File: config.mk
export PLATFORM = asap7
export DESIGN_NAME = digit_serial_adder
export DESIGN_NICKNAME = d
export VERILOG_FILES = /design/src/rtl/digit_serial_pkg.sv /design/src/rtl/full_adder.sv /design/src/rtl/digit_serial_adder.sv
export SDC_FILE = /design/constraint.sdc
export NUM_CORES = 1
export LEC_CHECK = 0
export ABC_AREA = 1
export ABC_CLOCK_PERIOD_IN_PS = 207
export BUFFER_PORTS_ARGS = -buffer_cell BUFx2_ASAP7_75t_R
export CAP_MARGIN = 0
export CELL_PAD_IN_SITES_DETAIL_PLACEMENT = 1
export CELL_PAD_IN_SITES_GLOBAL_PLACEMENT = 1
export CORE_MARGIN = 1
export CORE_UTILIZATION = 41
export CORNER = TC
export CTS_CLUSTER_DIAMETER = 15
export DETAILED_ROUTE_END_ITERATION = 10
export GPL_ROUTABILITY_DRIVEN = 0
export GPL_TIMING_DRIVEN = 0
export PLACE_DENSITY_LB_ADDON = 0.12
export SYNTH_ARGS = -nofsm -noshare
export SYNTH_HDL_FRONTEND = slang
export SYNTH_SLANG_ARGS = --single-unit
File: constraint.sdc
# times in ps, capacitances in fF
create_clock -name i_clk -period 207 [get_ports i_clk]
set_input_delay 41.4 -clock i_clk [delete_from_list [all_inputs] [get_ports i_clk]]
set_output_delay 41.4 -clock i_clk [all_outputs]
set_load 1 [all_outputs]
File: src/rtl/digit_serial_pkg.sv
// Shared types and elaboration helpers for the digit-serial adder.
//   t_dsa_state     : controller state (IDLE, RUN, DONE)
//   DSA_DIGIT_WIDTH : default digit width in bits
//   dsa_num_digits  : digits per operand
//   dsa_cnt_width   : digit counter width, never below 1
package digit_serial_pkg;

   typedef enum logic [1:0] {
      IDLE,
      RUN,
      DONE
   } t_dsa_state;

   localparam int unsigned DSA_DIGIT_WIDTH = 2;

   function automatic int unsigned dsa_num_digits(input int unsigned data_w,
                                                  input int unsigned digit_w);
      // A zero digit width is rejected separately; avoid dividing by it here.
      return (digit_w == 0) ? 1 : data_w / digit_w;
   endfunction

   function automatic int unsigned dsa_cnt_width(input int unsigned data_w,
                                                 input int unsigned digit_w);
      int unsigned n;
      n = dsa_num_digits(data_w, digit_w);
      return (n <= 2) ? 1 : $clog2(n);
   endfunction

endpackage

File: src/rtl/full_adder.sv
// Combinational multi-bit adder with carry-in and carry-out.
//   i_a, i_b : DATA_WIDTH-bit addends
//   i_cin    : carry-in
//   o_sum    : DATA_WIDTH-bit sum
//   o_cout   : carry-out
module full_adder #(
   parameter int unsigned DATA_WIDTH = 2
) (
   input  logic [DATA_WIDTH-1:0] i_a,
   input  logic [DATA_WIDTH-1:0] i_b,
   input  logic                  i_cin,
   output logic [DATA_WIDTH-1:0] o_sum,
   output logic                  o_cout
);

   logic [DATA_WIDTH:0] total;

   always_comb begin
      total  = {1'b0, i_a} + {1'b0, i_b} + {{DATA_WIDTH{1'b0}}, i_cin};
      o_sum  = total[DATA_WIDTH-1:0];
      o_cout = total[DATA_WIDTH];
   end

endmodule

File: src/rtl/digit_serial_adder.sv
// Digit-serial adder controller: accepts two operands and a carry-in,
// adds them LSB-first one digit per cycle through a single full_adder,
// then presents sum and carry-out until the consumer takes them.
//   i_clk, i_arst            : clock, asynchronous active-high reset
//   i_valid / o_ready        : operand handshake
//   i_operand1, i_operand2   : DATA_WIDTH-bit addends
//   i_cin                    : carry-in to the least-significant digit
//   o_valid / i_ready        : result handshake
//   o_sum, o_cout            : sum modulo 2^DATA_WIDTH and final carry
module digit_serial_adder
   import digit_serial_pkg::*;
#(
   parameter int unsigned DATA_WIDTH  = 16,
   parameter int unsigned DIGIT_WIDTH = DSA_DIGIT_WIDTH
) (
   input  logic                  i_clk,
   input  logic                  i_arst,
   input  logic                  i_valid,
   output logic                  o_ready,
   input  logic [DATA_WIDTH-1:0] i_operand1,
   input  logic [DATA_WIDTH-1:0] i_operand2,
   input  logic                  i_cin,
   output logic                  o_valid,
   input  logic                  i_ready,
   output logic [DATA_WIDTH-1:0] o_sum,
   output logic                  o_cout
);

   localparam int unsigned NUM_DIGITS = dsa_num_digits(DATA_WIDTH, DIGIT_WIDTH);
   localparam int unsigned CNT_W      = dsa_cnt_width(DATA_WIDTH, DIGIT_WIDTH);
   localparam logic [CNT_W-1:0] LAST_CNT = CNT_W'(NUM_DIGITS - 1);

   if ((DIGIT_WIDTH == 0) ||
       ((DATA_WIDTH % ((DIGIT_WIDTH == 0) ? 1 : DIGIT_WIDTH)) != 0)) begin : g_bad_params
      $error("digit_serial_adder: DATA_WIDTH must be a non-zero multiple of DIGIT_WIDTH");
   end

   t_dsa_state            state_q, state_d;
   logic [DATA_WIDTH-1:0] op1_q, op1_d;
   logic [DATA_WIDTH-1:0] op2_q, op2_d;
   logic [DATA_WIDTH-1:0] sum_q, sum_d;
   logic                  carry_q, carry_d;
   logic [CNT_W-1:0]      cnt_q, cnt_d;

   logic [DIGIT_WIDTH-1:0] fa_sum;
   logic                   fa_cout;

   full_adder #(
      .DATA_WIDTH(DIGIT_WIDTH)
   ) u_full_adder (
      .i_a   (op1_q[DIGIT_WIDTH-1:0]),
      .i_b   (op2_q[DIGIT_WIDTH-1:0]),
      .i_cin (carry_q),
      .o_sum (fa_sum),
      .o_cout(fa_cout)
   );

   always_ff @(posedge i_clk or posedge i_arst) begin
      if (i_arst) begin
         state_q <= IDLE;
         op1_q   <= '0;
         op2_q   <= '0;
         sum_q   <= '0;
         carry_q <= 1'b0;
         cnt_q   <= '0;
      end else begin
         state_q <= state_d;
         op1_q   <= op1_d;
         op2_q   <= op2_d;
         sum_q   <= sum_d;
         carry_q <= carry_d;
         cnt_q   <= cnt_d;
      end
   end

   always_comb begin
      state_d = state_q;
      op1_d   = op1_q;
      op2_d   = op2_q;
      sum_d   = sum_q;
      carry_d = carry_q;
      cnt_d   = cnt_q;
      o_ready = 1'b0;
      o_valid = 1'b0;
      o_sum   = '0;
      o_cout  = 1'b0;

      case (state_q)
         IDLE: begin
            o_ready = 1'b1;
            if (i_valid) begin
               op1_d   = i_operand1;
               op2_d   = i_operand2;
               carry_d = i_cin;
               cnt_d   = '0;
               state_d = RUN;
            end
         end
         RUN: begin
            op1_d = op1_q >> DIGIT_WIDTH;
            op2_d = op2_q >> DIGIT_WIDTH;
            // New digit enters at the top; after NUM_DIGITS shifts the
            // first digit has reached bit 0. Written as shift-then-insert so
            // the single-digit case needs no zero-width slice.
            sum_d = sum_q >> DIGIT_WIDTH;
            sum_d[DATA_WIDTH-1 -: DIGIT_WIDTH] = fa_sum;
            carry_d = fa_cout;
            cnt_d   = cnt_q + CNT_W'(1);
            if (cnt_q == LAST_CNT) begin
               state_d = DONE;
            end
         end
         DONE: begin
            o_valid = 1'b1;
            o_sum   = sum_q;
            o_cout  = carry_q;
            if (i_ready) begin
               state_d = IDLE;
            end
         end
         default: begin
            state_d = IDLE;
         end
      endcase
   end

endmodule

==> flow_metrics.py, run 1 <==
metrics = {
    "worst_setup_path": {
        "r2r-start": "state_q[1]$_DFFE_PP0P_",
        "path_cells": "BUFx6f, INVx8, BUFx12f, AND3x1, BUFx3",
        "path_class": "register to output port",
        "critPathLaunch": "state_q[1]$_DFFE_PP0P_",
        "critPathRequiredTime_ps": 166,
        "cp-start-kind": "register",
        "crit_fanout": 7,
        "end_kind": "output port",
        "worst_path_largest_cell_delay_ps": 66,
        "crit_arrival_ps": 230,
        "cpMaxStageDelayCell": "DFFASRHQNx1",
    },
    "logic_synthesis": {
        "ys_ff_latch": 54,
        "ys_seq_area_share_pct": 42.8,
        "syn_avg_cell_area_um2": 0.135,
        "ys_types": 23,
        "synth_area_leaders": "DFFASRHQNx1, NAND2x1, AO21x1, AOI21x1, NOR2x2",
        "synth-main-ff-cell": "DFFASRHQNx1",
        "synth_top_area_share_pct": 42.8,
        "async_flop_share_pct": 100,
        "netlist_area_um2": 47.8,
        "synth_area_leader_cell": "DFFASRHQNx1",
        "synth_cells": 354,
        "yosysWarnings": 1,
    },
    "floorplanning": {
        "io_pins": 56,
        "die_area_um2": 164,
        "design.core.area_um2": 113,
        "num_rows": 39,
        "die_x_um": 12.8,
        "initial_utilization_pct": 42.3,
        "fp.dieH_um": 12.8,
    },
    "timing": {
        "fin_ws_ps": -64.5,
        "rsz0062_at_grt": "true",
        "fin_skew_ps": 3.78,
        "final_max_slew_viol_count": 0,
        "fin_crit_sh_pct": 131,
        "setup_viol": 73,
        "max_freq_ghz": 3.68,
        "worstMarginPinSlew_ps": 133,
        "fin_crit_ps": 272,
        "final_hold_viol_count": 0,
        "slew_headroom_pct": 58.4,
        "fin_hold_ws_ps": 3.03,
    },
    "placed_design": {
        "hpwl_um": 727,
        "dp_cells": 541,
        "dp_slack_ps": -24.8,
        "portBuffers": 55,
    },
    "grt": {
        "grt-busiest-layer": "M2",
        "grt_max_degree": 29,
        "grt_pass1_wl_mm": 1.73,
        "overflow": 0,
        "first_global_vias": 3492,
        "globalRoutem3Util_pct": 17.1,
        "grt_use_total_pct": 8.28,
        "grt_use_m2_pct": 19.1,
        "grt_use_m4_pct": 2.06,
    },
    "final_layout": {
        "final_net_count": 552,
        "final_cells": 592,
        "layout.area.seq_um2": 20.5,
        "antennaDiodeCount": 0,
        "multi_input_area_um2": 24.4,
        "n_fill_cell": 840,
        "syn_to_final_growth_pct": 39.0,
        "final_layout_size_suffix_gt1_share_pct": 38.5,
    },
    "route": {
        "post-route-drc-count": 0,
        "wl_mm": 1.10,
        "dr.pass1.iters": 3,
        "wl_per_cell_um": 1.86,
        "viasPerCell": 5.90,
        "drt_iter0_drc": 72,
        "dr_total_vias": 3494,
        "ant_nets": 0,
    },
    "power": {
        "powerDensity_nw_per_um2": 33800,
        "power.static_leakage_nw": 53.5,
        "peakVddDrop_v": 0.0137,
    },
    "clock_tree": {
        "clockBufferDepth": 2,
        "htreeDepth": 2,
        "cts_buffers": 5,
        "clk_pin_slew_ps": 29,
        "cts_tree": "built",
        "root_buffer": "BUFx4",
        "clock_latency_ps": 59,
        "cts_sinks": 54,
    },
    "outcome": {
        "violations": "setup timing",
        "outcome": "finished, violations left",
    },
    "worst_hold_path": {
        "hp-start": "i_ready",
        "min_path_type": "primary input to register",
    },
    "run": {
        "maxCapViolCount": 0,
    },
}
[cell usage in the layout (no fill, tap or decap)]
cell         instances
DFFASRHQNx1         54
TIEHIx1             54
INVx1               48
AO21x1              47
BUFx2               47
BUFx3               35
NAND2x2             33
AOI21x1             32
BUFx6f              30
NAND2x1             30
NOR2x2              25
NOR2x1              24
AND3x1              18
BUFx12f              7
INVx2                5
BUFx4                5
OAI22x1              4
BUFx4f               3
INVx3                2
NOR3x1               2
FAx1                 2
BUFx10               2
INVx8                1
AND2x4               1
AO31x2               1
OAI21x1              1
BUFx16f              1
[report_power, final]
group	internal (mW)	switching (mW)
Clock	0.0866	0.103
Sequential	0.515	0.128
Combinational	0.663	0.753
[synth_stat cells, types with 2 or more instances]
library cell / instances
AND3x1: 18
AO21x1: 47
AOI21x1: 32
BUFx12f: 2
BUFx2: 11
BUFx3: 6
BUFx4f: 3
BUFx6f: 2
DFFASRHQNx1: 54
FAx1: 2
INVx1: 51
INVx2: 3
NAND2x1: 62
NOR2x1: 28
NOR2x2: 21
NOR3x1: 2
OAI22x1: 4
[metal layers]
layer  routed length (um)  up-vias
M1                      -     1351
M2                    447     1962
M3                    549      147
M4                     77       34
M5                     27        0
M6                      0        0
M7                      0        -
[sequential cells by signal, indices dropped and copies added, names as in the netlist]
| signal | flops |
|---|---|
| op2_q | 16 |
| cnt_q | 3 |
| state_q | 2 |
| carry_q | 1 |
| op1_q | 16 |
| sum_q | 16 |
[critical path, delay by kind of cell, from the launching register on]
kind          cells  cell delay, ps
buf+inv           4              75
flops             1              66
simple gates      1              26
[kinds of logic after synthesis]
group | Yosys count | share of synthesized area (%)
AOI/OAI and AO/OA | 85 | 18.4
and+or+nand+nor | 133 | 27.4
buffers and inverters | 79 | 10.5
other | 1 | 0.0915
DFF | 54 | 42.8
adders and majority gates | 2 | 0.854
[repair_timing]
item	CTS	global route
hold buffers	4	0
resized for setup	116	11
setup buffers	18	10
hold endpoints to repair	4	0
gates cloned	11	1
pin swaps	22	15
setup endpoints to repair	71	73
[metrics by stage]
stage | utilization [%] | TNS, ps | power (mW) | cell area [um^2]
3_3_place_gp | 49.9 | -2937 | 1.65 | 56.5
3_5_place_dp | 50.2 | -1085 | 1.67 | 56.8
4_1_cts | 57.5 | -2305 | 2.20 | 65.1
5_1_grt | 58.8 | -3545 | 2.34 | 66.5
6_report | 58.8 | -2960 | 2.25 | 66.5
2_1_floorplan | - | -21.5 | 1.54 | 50.2
[final timing paths]
check	to	slack (ps)	cells past startpoint
worst max-delay path	o_sum[5]	-65	5
worst min-delay path	state_q[1]$_DFFE_PP0P_	3	3
worst max register to register	op1_q[12]$_DFFE_PP0P_	-54	10
worst min register to register	op1_q[14]$_DFFE_PP0P_	63	1
max in group asynchronous	sum_q[1]$_DFFE_PP0P_	114	3
min in group asynchronous	op2_q[10]$_DFFE_PP0P_	4	2
[final cells by class]
class	instances	share of cell area, %
Buffer	24	5.29
Inverter	55	3.93
Tie cell	54	3.55
Clock inverter	1	0.110
Timing Repair Buffer	99	14.8
Tap cell	78	3.42
Multi-Input combinational cell	220	36.7
Clock buffer	7	1.38
Sequential cell	54	30.8
Power figures use the tool's default switching activity.
==> inputs of run 2 (changes only) <==
==> constraint.sdc (replaced) <==
# times in ps, capacitances in fF
create_clock -name i_clk -period 207 [get_ports i_clk]
set_input_delay 31.05 -clock i_clk [delete_from_list [all_inputs] [get_ports i_clk]]
set_output_delay 31.05 -clock i_clk [all_outputs]
set_load 1 [all_outputs]
==> run 2 against run 1 <==
Compared with the run above: the flow still finishes with violations (setup timing); critical path depth unchanged; clock-buffer cell count unchanged; routed wire length decreased by 3.5%; sequential power about the same; via count decreased by 2.1%; core utilization decreased by 0.68 points; worst hold slack got worse by 0.81 ps; setup slack improved by 12 ps; sequential share of layout area increased by 0.36 points; design area decreased by 1.2%; clock power about the same; register-to-register slack improved by 8 ps; critical endpoint is now o_sum[9]; highest routed layer unchanged.
==> flow_metrics.py, run 2 (synthesis gave the netlist of run 1 again) <==
metrics = {
    "outcome": {
        "outcome": "finished, violations left",
        "violations": "setup timing",
    },
    "final_layout": {
        "n_fill_cell": 827,
        "multi_input_area_um2": 24.6,
        "layout.area.seq_um2": 20.5,
        "final_layout_size_suffix_gt1_share_pct": 38.5,
        "mostFrequentLayoutCells": "DFFASRHQNx1, TIEHIx1, BUFx2",
        "final_cells": 587,
        "reg.largest.list": "op1_q (16), op2_q (16), sum_q (16)",
        "antennaDiodeCount": 0,
        "syn_to_final_growth_pct": 37.4,
        "final_net_count": 547,
    },
    "route": {
        "m2_length_um": 439,
        "post-route-drc-count": 0,
        "highest_layer": "M5",
        "drt_iter0_drc": 46,
        "ant_nets": 0,
        "wl_per_cell_um": 1.81,
        "dr.pass1.iters": 3,
        "wl_mm": 1.06,
        "dr_total_vias": 3421,
        "wl_m3_um": 530,
        "wl_m4_um": 68,
        "viasPerCell": 5.83,
    },
    "power": {
        "finalPower_mw": 2.21,
        "powerDensity_nw_per_um2": 33600,
        "peakVddDrop_v": 0.0128,
        "power.static_leakage_nw": 51.7,
    },
    "placed_design": {
        "hpwl_um": 727,
        "dp_slack_ps": -22.3,
        "portBuffers": 55,
        "dp_cells": 541,
    },
    "worst_setup_path": {
        "worst_path_largest_cell_delay_ps": 66,
        "crit_fanout": 7,
        "timing.rr.end": "op2_q[8]$_DFFE_PP0P_",
        "cpMaxStageDelayCell": "DFFASRHQNx1",
        "path_buf_inv": 4,
        "crit_family": "buffers and inverters",
        "ff2ff_path_depth": 8,
        "end_kind": "output port",
        "critPathRequiredTime_ps": 176,
        "path_class": "register to output port",
        "r2r-start": "state_q[0]$_DFFE_PP0P_",
        "r2r_slack_ps": -46,
        "crit_arrival_ps": 228,
        "path_cells": "BUFx6f, INVx8, BUFx12f, AND3x1, BUFx3",
        "cp-start-kind": "register",
    },
    "timing": {
        "setup_viol": 73,
        "fin_ws_ps": -52.4,
        "fin_crit_ps": 259,
        "worstMarginPinSlew_ps": 132,
        "rsz0062_at_grt": "true",
        "final_max_slew_viol_count": 0,
        "slew_headroom_pct": 58.9,
        "fin_skew_ps": 3.89,
        "final_hold_viol_count": 0,
        "fin_crit_sh_pct": 125,
        "max_freq_ghz": 3.86,
    },
    "clock_tree": {
        "cts_buffers": 5,
        "cts_sinks": 54,
        "root_buffer": "BUFx4",
        "clock_latency_ps": 60,
        "htreeDepth": 2,
        "cts_tree": "built",
        "clockBufferDepth": 2,
        "clk_pin_slew_ps": 30,
    },
    "grt": {
        "overflow": 0,
        "grt_use_total_pct": 7.96,
        "grt_pass1_wl_mm": 1.67,
        "first_global_vias": 3418,
        "grt_max_degree": 29,
    },
    "worst_hold_path": {
        "min_path_type": "primary input to register",
        "holdPathEnd": "op1_q[14]$_DFFE_PP0P_",
        "hp-start": "i_operand1[14]",
        "hold_path_depth": 4,
    },
    "floorplanning": {
        "design.core.area_um2": 113,
        "initial_utilization_pct": 42.3,
        "fp.dieH_um": 12.8,
        "die_area_um2": 164,
        "die_x_um": 12.8,
        "num_rows": 39,
        "io_pins": 56,
    },
    "run": {
        "maxCapViolCount": 0,
    },
}
[run 2: changes by cell type in the layout (fill, tap and decap cells not counted), sizes merged]
cell  change
BUF       -5
[run 2: worst register-to-register path, stage by stage, from the launching register on]
cell         delay, ps
DFFASRHQNx1         74
BUFx6f              29
BUFx12f             19
BUFx6f              16
NOR2x2              24
BUFx6f              34
NAND2x2             17
NAND2x2             12
AOI21x1             13
[run 2: worst max path at each step]
stage | startpoint | to | slack [ps] | cells after the start
detailed placement | state_q[0]$_DFFE_PP0P_ | sum_q[2]$_DFFE_PP0P_ | -22 | 5
global placement | i_arst | cnt_q[1]$_DFFE_PP0P_ | -30 | 2
global route | state_q[1]$_DFFE_PP0P_ | o_sum[9] | -63 | 5
CTS | state_q[0]$_DFFE_PP0P_ | o_sum[11] | -51 | 4
floorplan | state_q[1]$_DFFE_PP0P_ | op1_q[10]$_DFFE_PP0P_ | -1 | 7
finish | state_q[1]$_DFFE_PP0P_ | o_sum[9] | -52 | 5
[run 2: final cells by class]
class,count,share of cell area [%]
Buffer,24,5.17
Clock buffer,7,1.40
Clock inverter,1,0.111
Inverter,55,3.95
Multi-Input combinational cell,220,37.4
Sequential cell,54,31.2
Tap cell,78,3.46
Tie cell,54,3.59
Timing Repair Buffer,94,13.8
[run 2: metal layers]
layer	track usage (%)	vias up
M1	-	1341
M2	18.5	1908
M3	16.1	139
M4	2.16	33
M5	2.01	0
M6	0	0
M7	0	-
[run 2: what timing repair did]
item,in CTS,in global routing
resized for setup,74,46
setup buffers,17,6
gates cloned,4,5
pin swaps,13,24
hold buffers,7,1
hold endpoints to repair,31,1
setup endpoints to repair,71,73
[run 2: power by group]
group	total (mW)	switching (mW)	internal (mW)	leakage [nW]
registers	0.646	0.131	0.515	9.52
logic	1.37	0.745	0.627	40.8
clock network	0.188	0.102	0.0866	1.29
total	2.21	0.978	1.23	51.7
[run 2: metrics by stage]
| stage | utilization (%) | setup TNS (ps) | hold WS (ps) | cell area (um^2) |
|---|---|---|---|---|
| floorplan | - | -21.5 | 33.8 | 50.2 |
| global placement | 49.9 | -2243 | 52.6 | 56.5 |
| detailed placement | 50.2 | -951 | 53.3 | 56.8 |
| CTS | 56.0 | -2245 | 0.564 | 63.4 |
| global route | 58.1 | -3313 | 0.0857 | 65.7 |
| finish | 58.1 | -2719 | 2.22 | 65.7 |
==> inputs of run 3 (changes only) <==
Settings changed: ABC_CLOCK_PERIOD_IN_PS 207 to 260, CORE_UTILIZATION 41 to 46.
Clock period 207 ps to 260 ps, I/O delays scaled along.
==> run 3 against run 2 <==
Compared with the run above: critical path type unchanged; highest routed layer unchanged; final cell count down 4.3%; via count down 3.9%; clock power decreased by 31%; the flow still finishes with violations (setup timing).
==> flow_metrics.py, run 3 (synthesis gave the netlist of run 1 again) <==
metrics = {
    "placed_design": {
        "dp_slack_ps": 28.5,
        "portBuffers": 55,
        "dp_cells": 538,
        "hpwl_um": 687,
        "place_area_um2": 57.0,
    },
    "worst_setup_path": {
        "cpMaxStageDelayCell": "DFFASRHQNx1",
        "end_kind": "output port",
        "critPathLaunch": "state_q[1]$_DFFE_PP0P_",
        "crit_family": "buffers and inverters",
        "crit_cells": 5,
        "critPathRequiredTime_ps": 221,
        "crit_fanout": 6,
        "path_buf_inv": 4,
        "path_class": "register to output port",
        "crit_arrival_ps": 230,
        "ff2ff_path_depth": 8,
        "path_cells": "BUFx6f, INVx8, BUFx12f, AND3x1, BUFx3",
        "r2r_slack_ps": 9,
        "worst_path_largest_cell_delay_ps": 69,
        "r2r-start": "state_q[0]$_DFFE_PP0P_",
        "timing.rr.end": "op2_q[1]$_DFFE_PP0P_",
        "cp-start-kind": "register",
        "endpoint": "o_sum[12]",
    },
    "route": {
        "wl_m3_um": 494,
        "post-route-drc-count": 0,
        "viasPerCell": 5.85,
        "ant_nets": 0,
        "dr.pass1.iters": 3,
        "wl_um": 956,
        "dr_total_vias": 3288,
        "drt_iter0_drc": 108,
        "wl_m4_um": 56,
        "wl_per_cell_um": 1.70,
        "m2_length_um": 379,
    },
    "power": {
        "powerDensity_nw_per_um2": 24800,
        "power.static_leakage_nw": 43.7,
        "finalPower_mw": 1.49,
        "peakVddDrop_v": 0.00823,
    },
    "timing": {
        "final_max_slew_viol_count": 0,
        "fin_ws_ps": -8.94,
        "final_hold_viol_count": 0,
        "fin_hold_ws_ps": 4.09,
        "worstMarginPinSlew_ps": 81.8,
        "max_freq_ghz": 3.72,
        "fin_crit_sh_pct": 103,
        "rsz0062_at_grt": "true",
        "slew_headroom_pct": 74.4,
        "fin_skew_ps": 6.10,
        "fin_crit_ps": 269,
        "setup_viol": 14,
    },
    "final_layout": {
        "final_cells": 562,
        "syn_to_final_growth_pct": 25.8,
        "reg.largest.list": "op1_q (16), op2_q (16), sum_q (16)",
        "fin_area_um2": 60.2,
        "mostFrequentLayoutCell": "NAND2x1",
        "mostFrequentLayoutCells": "NAND2x1, BUFx2, DFFASRHQNx1, TIEHIx1, INVx1",
        "final_layout_size_suffix_gt1_share_pct": 27.7,
        "antennaDiodeCount": 0,
        "final_net_count": 526,
    },
    "clock_tree": {
        "cts_buffers": 5,
        "htreeDepth": 2,
        "clockBufferDepth": 2,
        "clk_pin_slew_ps": 48,
        "clock_latency_ps": 59,
        "cts_tree": "built",
        "cts_sinks": 54,
        "root_buffer": "BUFx2",
    },
    "grt": {
        "first_global_vias": 3250,
        "overflow": 0,
        "grt_pass1_wl_mm": 1.54,
        "grt_use_total_pct": 7.93,
        "grt_max_degree": 30,
    },
    "outcome": {
        "violations": "setup timing",
        "outcome": "finished, violations left",
    },
    "floorplanning": {
        "io_pins": 56,
        "die_area_um2": 149,
        "design.core.area_um2": 101,
        "die_x_um": 12.2,
        "num_rows": 37,
        "initial_utilization_pct": 47.2,
        "fp.dieH_um": 12.2,
    },
    "run": {
        "maxCapViolCount": 0,
    },
    "worst_hold_path": {
        "min_path_type": "primary input to register",
    },
}
==> run 3: cell types whose count changed in the layout (fill, tap and decap cells not counted), sizes merged <==
cell,before,now
BUF,125,104
==> run 3: power breakdown <==
part | total (mW) | internal, mW | switching (mW)
combinational | 0.881 | 0.365 | 0.515
sequential | 0.485 | 0.408 | 0.0767
clock | 0.129 | 0.0525 | 0.0765
total | 1.49 | 0.826 | 0.668
==> run 3: layer usage <==
layer	GRT usage (%)	vias to the layer above	share of wire, %
M2	17.7	1816	40
M3	16.7	137	52
M1	-	1299	-
M4	2.06	36	5.9
M7	0	-	0
M5	2.10	0	2.7
M6	0	0	0
==> run 3: per-stage QoR <==
stage / util [%] / TNS, ps
floorplan: - / 0
global placement: 55.5 / 0
detailed placement: 56.2 / 0
CTS: 59.0 / -94.1
global route: 59.3 / -264
finish: 59.3 / -91.9
==> run 3: worst min path at each step <==
stage                   start               endpoint  slack [ps]  cells past startpoint
2_1_floorplan  i_operand1[14]  op1_q[14]$_DFFE_PP0P_          42                      2
3_3_place_gp   i_operand2[14]  op2_q[14]$_DFFE_PP0P_          60                      3
3_5_place_dp           i_arst  sum_q[10]$_DFFE_PP0P_          41                      2
4_1_cts                i_arst  sum_q[10]$_DFFE_PP0P_           1                      4
5_1_grt        i_operand2[14]  op2_q[14]$_DFFE_PP0P_           1                      4
6_report       i_operand1[14]  op1_q[14]$_DFFE_PP0P_           4                      4
==> run 3: layout make-up <==
cell class | instances | area (um^2)
plain buffers | 23 | 2.90
multi-input cells | 220 | 22.3
tie cells | 54 | 2.36
flip-flops and latches | 54 | 20.5
inverters | 55 | 2.61
well taps | 74 | 2.16
clock buffers | 8 | 0.816
fillers | 781 | 41.3
repair inverters | 1 | 0.0875
repair buffers | 73 | 6.44
==> run 3: timing repair <==
| action | 4_1_cts | 5_1_grt |
|---|---|---|
| hold endpoints to repair | 34 | 0 |
| setup buffers | 6 | 1 |
| endpoints found under the setup margin | 16 | 19 |
| hold buffers | 7 | 0 |
| cloned | 2 | 1 |
| resized for setup | 31 | 5 |
==> run 3: worst register-to-register path: cells and delay by family (launching register included) <==
kind                   cells  stage delay [ps]
and+or+nand+nor            3               52
buffers and inverters      4               99
AOI/OAI and AO/OA          1               14
DFF                        1               74
